<file path="src/rtl/nibble_serial_add_ctrl.sv">
// nibble_serial_add_ctrl
//
// Computes a WIDTH-bit sum by driving one external 4-bit adder slice once per
// clock, least-significant nibble first, with the carry chained through an
// internal register. Operands are taken with a valid/ready handshake, and the
// result is offered with a second valid/ready handshake.
//
// Optional feature: define NIBBLE_ADD_SUB_EN to add the op_sub port and
// support A-B (B is inverted and the initial carry is 1). When it is not
// defined, the block only adds.
//
// Ports
//   clk, rst           rising-edge clock, asynchronous active-high reset
//   start_valid/ready  operand handshake (op_a, op_b, op_sub when enabled)
//   nib_a, nib_b       nibble operands sent to the slice (nib_b is already inverted for subtract)
//   nib_cin            carry-in sent to the slice
//   nib_sum, nib_cout  combinational answer from the slice
//   res_valid/ready    result handshake
//   result             WIDTH-bit sum, held until the next operation writes it
//   carry_out          carry out of the top nibble (no-borrow flag for subtract)
//   overflow           two's-complement signed overflow
module nibble_serial_add_ctrl #(
  parameter int WIDTH = 32
) (
  input  logic             clk,
  input  logic             rst,
  input  logic             start_valid,
  output logic             start_ready,
  input  logic [WIDTH-1:0] op_a,
  input  logic [WIDTH-1:0] op_b,
`ifdef NIBBLE_ADD_SUB_EN
  input  logic             op_sub,
`endif
  output logic [3:0]       nib_a,
  output logic [3:0]       nib_b,
  output logic             nib_cin,
  input  logic [3:0]       nib_sum,
  input  logic             nib_cout,
  output logic             res_valid,
  input  logic             res_ready,
  output logic [WIDTH-1:0] result,
  output logic             carry_out,
  output logic             overflow
);

  localparam int NIB = WIDTH / 4;
  localparam int KW  = (NIB > 1) ? $clog2(NIB) : 1;

  typedef enum logic [1:0] {IDLE, RUN, DONE} state_t;

  state_t           state;
  logic [WIDTH-1:0] a_reg;
  logic [WIDTH-1:0] b_reg;      // holds B', meaning it is already inverted for subtract
  logic             carry_reg;
  logic [KW-1:0]    k;
  logic             sub_sel;
  logic             last_step;

`ifdef NIBBLE_ADD_SUB_EN
  assign sub_sel = op_sub;
`else
  assign sub_sel = 1'b0;
`endif

  assign last_step = (k == KW'(NIB - 1));

  // The slice is combinational. It therefore has to see the current nibble
  // in the same cycle as its answer is captured. For that reason the nibble
  // outputs are a mux from registers and are not registered a second time.
  always_comb begin
    nib_a   = 4'd0;
    nib_b   = 4'd0;
    nib_cin = 1'b0;
    if (state == RUN) begin
      nib_cin = carry_reg;
      for (int i = 0; i < NIB; i++) begin
        if (k == KW'(i)) begin
          nib_a = a_reg[4*i +: 4];
          nib_b = b_reg[4*i +: 4];
        end
      end
    end
  end

  always_ff @(posedge clk or posedge rst) begin
    if (rst) begin
      state       <= IDLE;
      start_ready <= 1'b1;
      res_valid   <= 1'b0;
      result      <= '0;
      carry_out   <= 1'b0;
      overflow    <= 1'b0;
      a_reg       <= '0;
      b_reg       <= '0;
      carry_reg   <= 1'b0;
      k           <= '0;
    end else begin
      case (state)
        IDLE: begin
          // start_ready is always 1 in IDLE, so start_valid alone completes the handshake
          if (start_valid) begin
            a_reg       <= op_a;
            b_reg       <= sub_sel ? ~op_b : op_b;
            carry_reg   <= sub_sel;
            k           <= '0;
            start_ready <= 1'b0;
            state       <= RUN;
          end
        end

        RUN: begin
          for (int i = 0; i < NIB; i++) begin
            if (k == KW'(i)) begin
              result[4*i +: 4] <= nib_sum;
            end
          end
          carry_reg <= nib_cout;
          if (last_step) begin
            // The top result bit is being written in this cycle, so take it from the slice directly.
            carry_out <= nib_cout;
            overflow  <= (a_reg[WIDTH-1] == b_reg[WIDTH-1]) &&
                         (nib_sum[3] != a_reg[WIDTH-1]);
            res_valid <= 1'b1;
            state     <= DONE;
          end else begin
            k <= k + KW'(1);
          end
        end

        DONE: begin
          if (res_ready) begin
            res_valid   <= 1'b0;
            start_ready <= 1'b1;
            state       <= IDLE;
          end
        end

        default: begin
          state       <= IDLE;
          start_ready <= 1'b1;
          res_valid   <= 1'b0;
        end
      endcase
    end
  end

endmodule

</file>
<file path="config.mk">
export PLATFORM = ihp-sg13g2
export DESIGN_NAME = nibble_serial_add_ctrl
export DESIGN_NICKNAME = d
export VERILOG_FILES = /design/src/rtl/nibble_serial_add_ctrl.sv
export SDC_FILE = /design/constraint.sdc
export NUM_CORES = 1
export LEC_CHECK = 0
export BUFFER_PORTS_ARGS = -buffer_cell sg13g2_buf_2
export CORE_MARGIN = 30
export CORE_UTILIZATION = 46
export DETAILED_ROUTE_END_ITERATION = 10
export HOLD_SLACK_MARGIN = 0.02
export PLACE_DENSITY = 0.68
export REMOVE_ABC_BUFFERS = 1
export SLEW_MARGIN = 30
export SYNTH_ARGS = -nofsm -noshare
export SYNTH_HDL_FRONTEND = slang
export SYNTH_SLANG_ARGS = --single-unit
</file>
<file path="constraint.sdc">
create_clock -name clk -period 5 [get_ports clk]
set_input_delay 0.5 -clock clk [delete_from_list [all_inputs] [get_ports clk]]
set_output_delay 0.5 -clock clk [all_outputs]
set_load 0.01 [all_outputs]
</file>
[Word level (Yosys, flattened, before mapping)]
Index checks and enable logic that the tools add are counted.
Storage, ports and cells
  input port bits: 73
  output and inout port bits: 45
  bits in registers: 106
Operators by class
  equality and inequality tests: 15
  bitwise logic cells: 2
  add/subtract/negate cells: 1
  reductions and logical operators: 18
  mux-type cells: 33
Operators by type and width (count)
  4-bit two-way mux: 18
  2-bit AND reduction: 10
  3-bit == test, second input constant: 4
  3-bit AND reduction: 4
  2-bit inequality test, second input constant: 4
  3-bit by 2-bit == test with 1-bit output, second input constant: 2
  2-bit two-way mux: 3
  3-bit two-way mux: 2
  1-bit case mux with 3 select lines: 2
  2-bit case mux with 3 select lines: 1
  3-bit case mux with 2 select lines: 1
  1-bit two-way mux: 5
  3-bit by 1-bit adder with 3-bit output, second input constant: 1
  3-bit by 1-bit == test with 1-bit output, second input constant: 1
  3-bit zero test: 1
  2-bit by 1-bit == test with 1-bit output, second input constant: 1
  2-bit == test, second input constant: 1
  2-bit zero test: 1
  1-bit NOT: 2
  1-bit case mux with 2 select lines: 1
  2-bit nonzero test: 1
  1-bit == test: 1
  1-bit logical AND: 1
  1-bit inequality test: 1

[Longest topological paths before layout]
Gate-level depths: netlist (run 1).
  depth after elaboration: 10
  gate-level depth with buffers: 6
  depth with buffers taken out: 4

[Least setup slack after synthesis (run 1)]
OpenSTA, ideal clock, no wires.
  path kind: register to output
  start point: register k[2]
  end point: output port nib_b[2]
  cell stages (with the launch flop): 6
  required time: 4500 ps
  data arrival time: 761 ps
  slack: 3739 ps
  buffers on the path: 1
  cell sequence: dfrbpq_1 buf_1 nand3b_1 a21oi_1 a21oi_1 a21oi_1
Between the ends
  word-level cells in the longest chain between the ends: 10
  elaborated cells between the ends (all ways): 17
  those cells by class: eq/ne (7); mux (9); reduce/logical (1)
RTL lines
  start: declaration: line 55  | logic [KW-1:0] k;
  start signal: assignment: line 126  | k <= k + KW'(1);
  3-bit zero test: line 77  | if (k == KW'(i)) begin
  4-bit two-way mux (7 in series): line 77
  4-bit two-way mux *: line 77
  4-bit two-way mux *: line 74  | if (state == RUN) begin
  end: declaration: line 35  | output logic [3:0] nib_b,
Mark *: on every way between the ends. The rest lies on a longest branch, timed or not.

[Final worst setup path (run 1)]
  start point: register k[1]
  end point: output port nib_b[2]
The elaborated chain is that of the path after synthesis.

==> flow_summary_export.csv, run 1 <==
group,metric,value,unit
run_status,outcome,"finished with violations",
run_status,violations,"fanout limit",
drt,dr.first_iter.drc_count,85,
power,power_switching_share,22.9,%
global_routing,grt_use_total,5.93,%
drt,routed_wl,16.8,mm
drt,via_per_inst,6.02,
clock_network,hold_buffers,0,
clock_network,clock_path_buffers,2,
yosys,avgSynthCellArea,26.2,um^2
power,p_int,2.54,mW
die,die_y,197,um
yosys,yosysMostFrequentCell,"dfrbpq_1",
clock_network,h-tree-depth,4,
yosys,synth_common_cells,"dfrbpq_1 (106), mux2_1 (98), a21oi_1 (15), nand2_1 (14), mux4_1 (12)",
global_routing,antenna_found_initial,0,
timing,final-hold-violation-count,0,
power,p_clk_share,13.5,%
global_routing,grt_pass1_vias,3401,
timing,setup_tns,0,ns
power,switching_power,0.755,mW
die,core_area,18600,um^2
power,combPwrFrac,29.7,%
timing,fmax,0.427,GHz
timing,slew_viol_final,0,
setup_path,crit_path_end_kind,"output pin",
power,p_seq_share,56.9,%
finish,multi_input_area,3050,um^2
placement,hpwl,13.7,mm
clock_network,cts_resized,0,
clock_network,tritoncts.num_buffers,17,
setup_path,reg2reg_from,"state[0]",
placement,gp_congestion,0.562,
yosys,yosys.area.top_type,"dfrbpq_1",
clock_network,clockRootBuffer,"buf_4",
timing,rsz0062_at_grt,"false",
drt,vias,2938,
setup_path,worstPathArrival,1.84,ns
drt,wl_metal3,8.88,mm
power,total_power,3.30,mW
drt,metal2Wirelength,7.69,mm
min_path,worstHoldStart,"carry_reg",
finish,postLayoutCoreUtil,54.2,%
timing,post-route-period-util,46.8,%
yosys,yosys_warnings,1,
setup_path,rrSetupSlack,2.96,ns
finish,n_fill_cell,975,
timing,tightest_slew,0.308,ns
timing,drv_fanout,1,
timing,setup_violations,0,
die,die_area,38600,um^2
finish,final_nets,557,
yosys,syn_area,8580,um^2
yosys,synthTopCellsByArea,"dfrbpq_1 (61%), mux2_1 (21%), mux4_1 (5.3%)",
clock_network,cts_setup_buffers,0,
setup_path,critPathMaxFanout,8,
die,initial_core_util,46.3,%
power,power_density,328,nW/um^2
global_routing,grt_max_degree,17,
setup_path,reg2reg_to,"a_reg[2]",
yosys,yosys_most_used_dff,"dfrbpq_1",
timing,fin_crit,2.34,ns
timing,maxSlewHeadroom,87.7,%
clock_network,cts_sinks,106,
flow_run,maxCapViolCount,0,
setup_path,cp.required,4.50,ns
yosys,ys_ff_latch,106,
min_path,whs_path_depth,2,
setup_path,worstSetupPathType,"reg -> out",
setup_path,startpoint_type,"flip-flop",
drt,drc,0,
clock_network,cts_tree,"built",
setup_path,reg2reg_depth,8,
drt,detail_route.first_pass.iterations,4,
yosys,synth_cell_type_count,25,
die,tap_cells,0,
clock_network,clock_latency,0.34,ns
drt,metal4RoutedLength,186,um
die,num_rows,36,
finish,register_area,5190,um^2
finish,drive_gt1_share,29.1,%
drt,wire_per_inst,34.3,um
yosys,syn_inst,327,
finish,antenna_cells,0,
power,peakVddDrop,2.44,mV
yosys,seq_area_frac_synth,60.5,%
placement,port_buffers,117,
die,dieWidth,197,um
finish,syn2layout_area_growth,17.2,%
drt,ant_nets,0,
global_routing,grt_overflow,0,
min_path,hold_path.class,"reg -> reg",
power,leakage,600,nW
die,io_pins,118,
min_path,whs_endpoint,"carry_reg",
yosys,netlist.area_leader.share,60.5,%
timing,skew,0.00326,ns
global_routing,grt_pass1_wl,25.3,mm
clock_network,clk_pin_slew,0.04,ns
## through the flow
| step | cells | instance area [um^2] | setup slack, ns | hold slack [ns] |
|---|---|---|---|---|
| finish | 488 | 10100 | 2.66 | 0.301 |
| global route | 488 | 10100 | 2.48 | 0.317 |
| CTS | 488 | 10100 | 2.60 | 0.304 |
| detailed placement | 465 | 9630 | 2.58 | 0.291 |
| global placement | 465 | 9630 | 2.65 | 0.290 |
| floorplan | 309 | 8290 | 2.47 | 0.269 |
## kinds of logic after synthesis
family	Yosys count	synth area share [%]
flip-flops	106	60.5
AO/OA/AOI/OAI	29	3.38
AND/OR/NAND/NOR	56	6.13
buffers and inverters	26	3.93
multiplexers	110	26.0
## layout make-up
type                    instances  share of cell area (%)
clock buffers                  17                    3.90
flip-flops and latches        106                    51.6
multi-input cells             195                    30.3
repair buffers                156                    13.4
inverters                       8                   0.433
clock inverters                 6                   0.325
## how the worst max path moves through the flow
stage	start	cells past startpoint	slack (ns)	to
after CTS	k[1]	8	2.60	nib_b[2]
after global routing	k[1]	8	2.48	nib_b[2]
after floorplan	rst	1	2.47	a_reg[0]
after detailed placement	start_valid	9	2.58	a_reg[30]
after global placement	start_valid	9	2.65	a_reg[2]
final	k[1]	8	2.66	nib_b[2]
## power by group through the flow
| stage | Clock [mW] | Sequential, mW | Combinational [mW] |
|---|---|---|---|
| 6_report | 0.444 | 1.87 | 0.978 |
| 4_1_cts | 0.455 | 1.88 | 1.00 |
| 5_1_grt | 0.485 | 1.91 | 1.07 |
| 3_3_place_gp | 0 | 1.89 | 0.985 |
| 2_1_floorplan | 0 | 1.91 | 0.631 |
| 3_5_place_dp | 0 | 1.89 | 0.994 |
## cell usage in the layout (no fill, tap or decap), drive strengths merged
cell,netlist,layout
a21o,4,4
a21oi,15,15
a221oi,1,1
a22oi,4,4
and2,3,3
buf,18,173
dfrbpq,106,106
inv,8,14
mux2,98,98
mux4,12,12
nand2,14,14
nand2b,10,10
nand3,4,4
nand3b,3,3
nand4,2,2
nor2,11,11
nor2b,5,5
nor3,3,3
nor4,1,1
o21ai,5,5
## critical path, cell delays in order, from the launching register on
cell,delay (ns)
dfrbpq_1,0.24
buf_1,0.25
buf_1,0.22
buf_1,0.21
nor2b_1,0.16
a22oi_1,0.09
a21o_1,0.14
a21oi_1,0.08
buf_2,0.12
## routing by layer
metal | vias up | track usage, % | part of all wire (%)
Metal2 | 1311 | 12.6 | 46
Metal5 | - | 0 | 0
Metal3 | 37 | 11.2 | 53
Metal4 | 0 | 0 | 1.1
Metal1 | 1590 | - | -
No activity file was read; power rests on OpenSTA's default activity.
==> run 2: changes to the inputs <==
clock period = 2.2 ns   (was 5 ns; I/O delays follow)
==> run 2 against run 1 <==
Against the previous run:
- the flow still finishes with violations (fanout limit)
- sequential power up 130%
- flip-flop and latch count unchanged
- worst hold slack worse by 0.24 ns
- total power up 130%
- final area up 0.36%
- count of clock-buffer cells in the layout unchanged
- worst setup slack worse by 2.2 ns
- non-clock buffer count up 4
- sequential share of layout area down 0.19 points
- critical path depth down 1
- clock skew up 0.00060 ns
- global-route usage up 0.10 points
- critical endpoint unchanged
- highest routed layer unchanged
==> flow_summary_export.csv, run 2 (synthesized netlist as in run 1, its figures left out) <==
group,metric,value,unit
finish,postLayoutCoreUtil,54.4,%
die,die_y,197,um
finish,n_fill_cell,976,
global_routing,grt_use_total,6.03,%
timing,hold-worst-slack,0.0618,ns
die,die_area,38600,um^2
finish,syn2layout_area_growth,17.6,%
clock_network,cts_tree,"built",
drt,wire_per_inst,34.5,um
min_path,hold_path.class,"in -> reg",
finish,drive_gt1_share,29.7,%
global_routing,grt_pass1_vias,3392,
die,num_rows,36,
clock_network,tritoncts.num_buffers,17,
global_routing,antenna_found_initial,0,
timing,slew_viol_final,0,
clock_network,clk_pin_slew,0.04,ns
clock_network,clockRootBuffer,"buf_4",
die,core_area,18600,um^2
drt,dr.first_iter.drc_count,93,
finish,mostFrequentLayoutCells,"buf_2 (121), dfrbpq_1 (106), mux2_1 (98)",
clock_network,cts_setup_buffers,0,
placement,hpwl,13.7,mm
timing,drv_fanout,1,
placement,gp_congestion,0.564,
clock_network,clock_latency,0.35,ns
setup_path,critPathMaxFanout,8,
drt,wl_metal3,8.65,mm
run_status,outcome,"finished with violations",
placement,port_buffers,117,
clock_network,hold_buffers,0,
finish,register_area,5190,um^2
drt,ant_nets,0,
timing,setup_violations,0,
power,peakVddDrop,5.07,mV
finish,multi_input_area,3050,um^2
global_routing,grt_max_degree,17,
die,tap_cells,0,
finish,antenna_cells,0,
drt,drc,0,
timing,post-route-period-util,80.2,%
drt,via_per_inst,6.01,
setup_path,startpoint_type,"flip-flop",
drt,metal4RoutedLength,36,um
timing,fin_crit,1.76,ns
run_status,violations,"fanout limit",
power,power_density,745,nW/um^2
die,io_pins,118,
power,total_power,7.52,mW
clock_network,cts_sinks,106,
timing,tightest_slew,0.326,ns
finish,final_common_cell,"buf_2",
finish,final_nets,561,
flow_run,maxCapViolCount,0,
timing,fmax,0.567,GHz
drt,detail_route.first_pass.iterations,4,
timing,skew,0.00386,ns
global_routing,grt_overflow,0,
setup_path,cp.required,1.98,ns
timing,rsz0062_at_grt,"false",
global_routing,grt_pass1_wl,25.5,mm
setup_path,crit_path_end_kind,"output pin",
timing,setup_tns,0,ns
clock_network,clock_path_buffers,2,
clock_network,cts_resized,0,
clock_network,h-tree-depth,4,
setup_path,worstPathArrival,1.54,ns
placement,placed_area,9670,um^2
die,dieWidth,197,um
drt,dr.max_layer_used,"Metal4",
setup_path,worstSetupPathType,"reg -> out",
power,leakage,596,nW
timing,maxSlewHeadroom,87.0,%
drt,metal2Wirelength,8.30,mm
timing,final-hold-violation-count,0,
drt,vias,2956,
drt,routed_wl,17.0,mm
finish,design_area,10100,um^2
die,initial_core_util,46.3,%
## run 2: cell types whose count changed in the layout (fill, tap and decap cells not counted), sizes merged
| cell | before | now |
|---|---|---|
| buf | 173 | 177 |
## run 2: metal layers
layer | global-route usage (%) | up-vias
Metal5 | 0 | -
Metal3 | 10.9 | 10
Metal1 | - | 1600
Metal2 | 13.4 | 1346
Metal4 | 0 | 0
## run 2: worst paths after layout
path | start | to | slack (ns) | cells past startpoint
setup / recovery | k[1] | nib_b[2] | 0.44 | 7
hold / removal | op_a[2] | a_reg[2] | 0.06 | 2
setup reg to reg | state[0] | b_reg[5] | 0.81 | 5
hold reg to reg | start_ready | start_ready | 0.30 | 2
max in group asynchronous | rst | a_reg[10] | 1.35 | 5
min in group asynchronous | rst | result[21] | 0.31 | 3
## run 2: area by class of cell
| type | instances | share of cell area (%) |
|---|---|---|
| Multi-Input combinational cell | 195 | 30.2 |
| Inverter | 8 | 0.431 |
| Clock inverter | 6 | 0.324 |
| Sequential cell | 106 | 51.4 |
| Timing Repair Buffer | 160 | 13.7 |
| Clock buffer | 17 | 3.88 |
## run 2: critical path: stages (launching register included)
cell	delay, ns
dfrbpq_1	0.32
buf_1	0.20
buf_1	0.14
and2_1	0.11
a221oi_1	0.09
a21o_1	0.13
a21oi_1	0.09
buf_2	0.12
## run 2: where the power goes
part | internal (mW) | total, mW | switching, mW
combinational | 1.32 | 2.23 | 0.914
sequential | 3.91 | 4.28 | 0.367
clock | 0.558 | 1.01 | 0.453
total | 5.79 | 7.52 | 1.73
## run 2: stage by stage
| step | instances | worst slack [ns] |
|---|---|---|
| 2_1_floorplan | 309 | -0.0497 |
| 3_3_place_gp | 469 | 0.773 |
| 3_5_place_dp | 469 | 0.749 |
| 4_1_cts | 492 | 0.402 |
| 5_1_grt | 492 | 0.311 |
| 6_report | 492 | 0.435 |
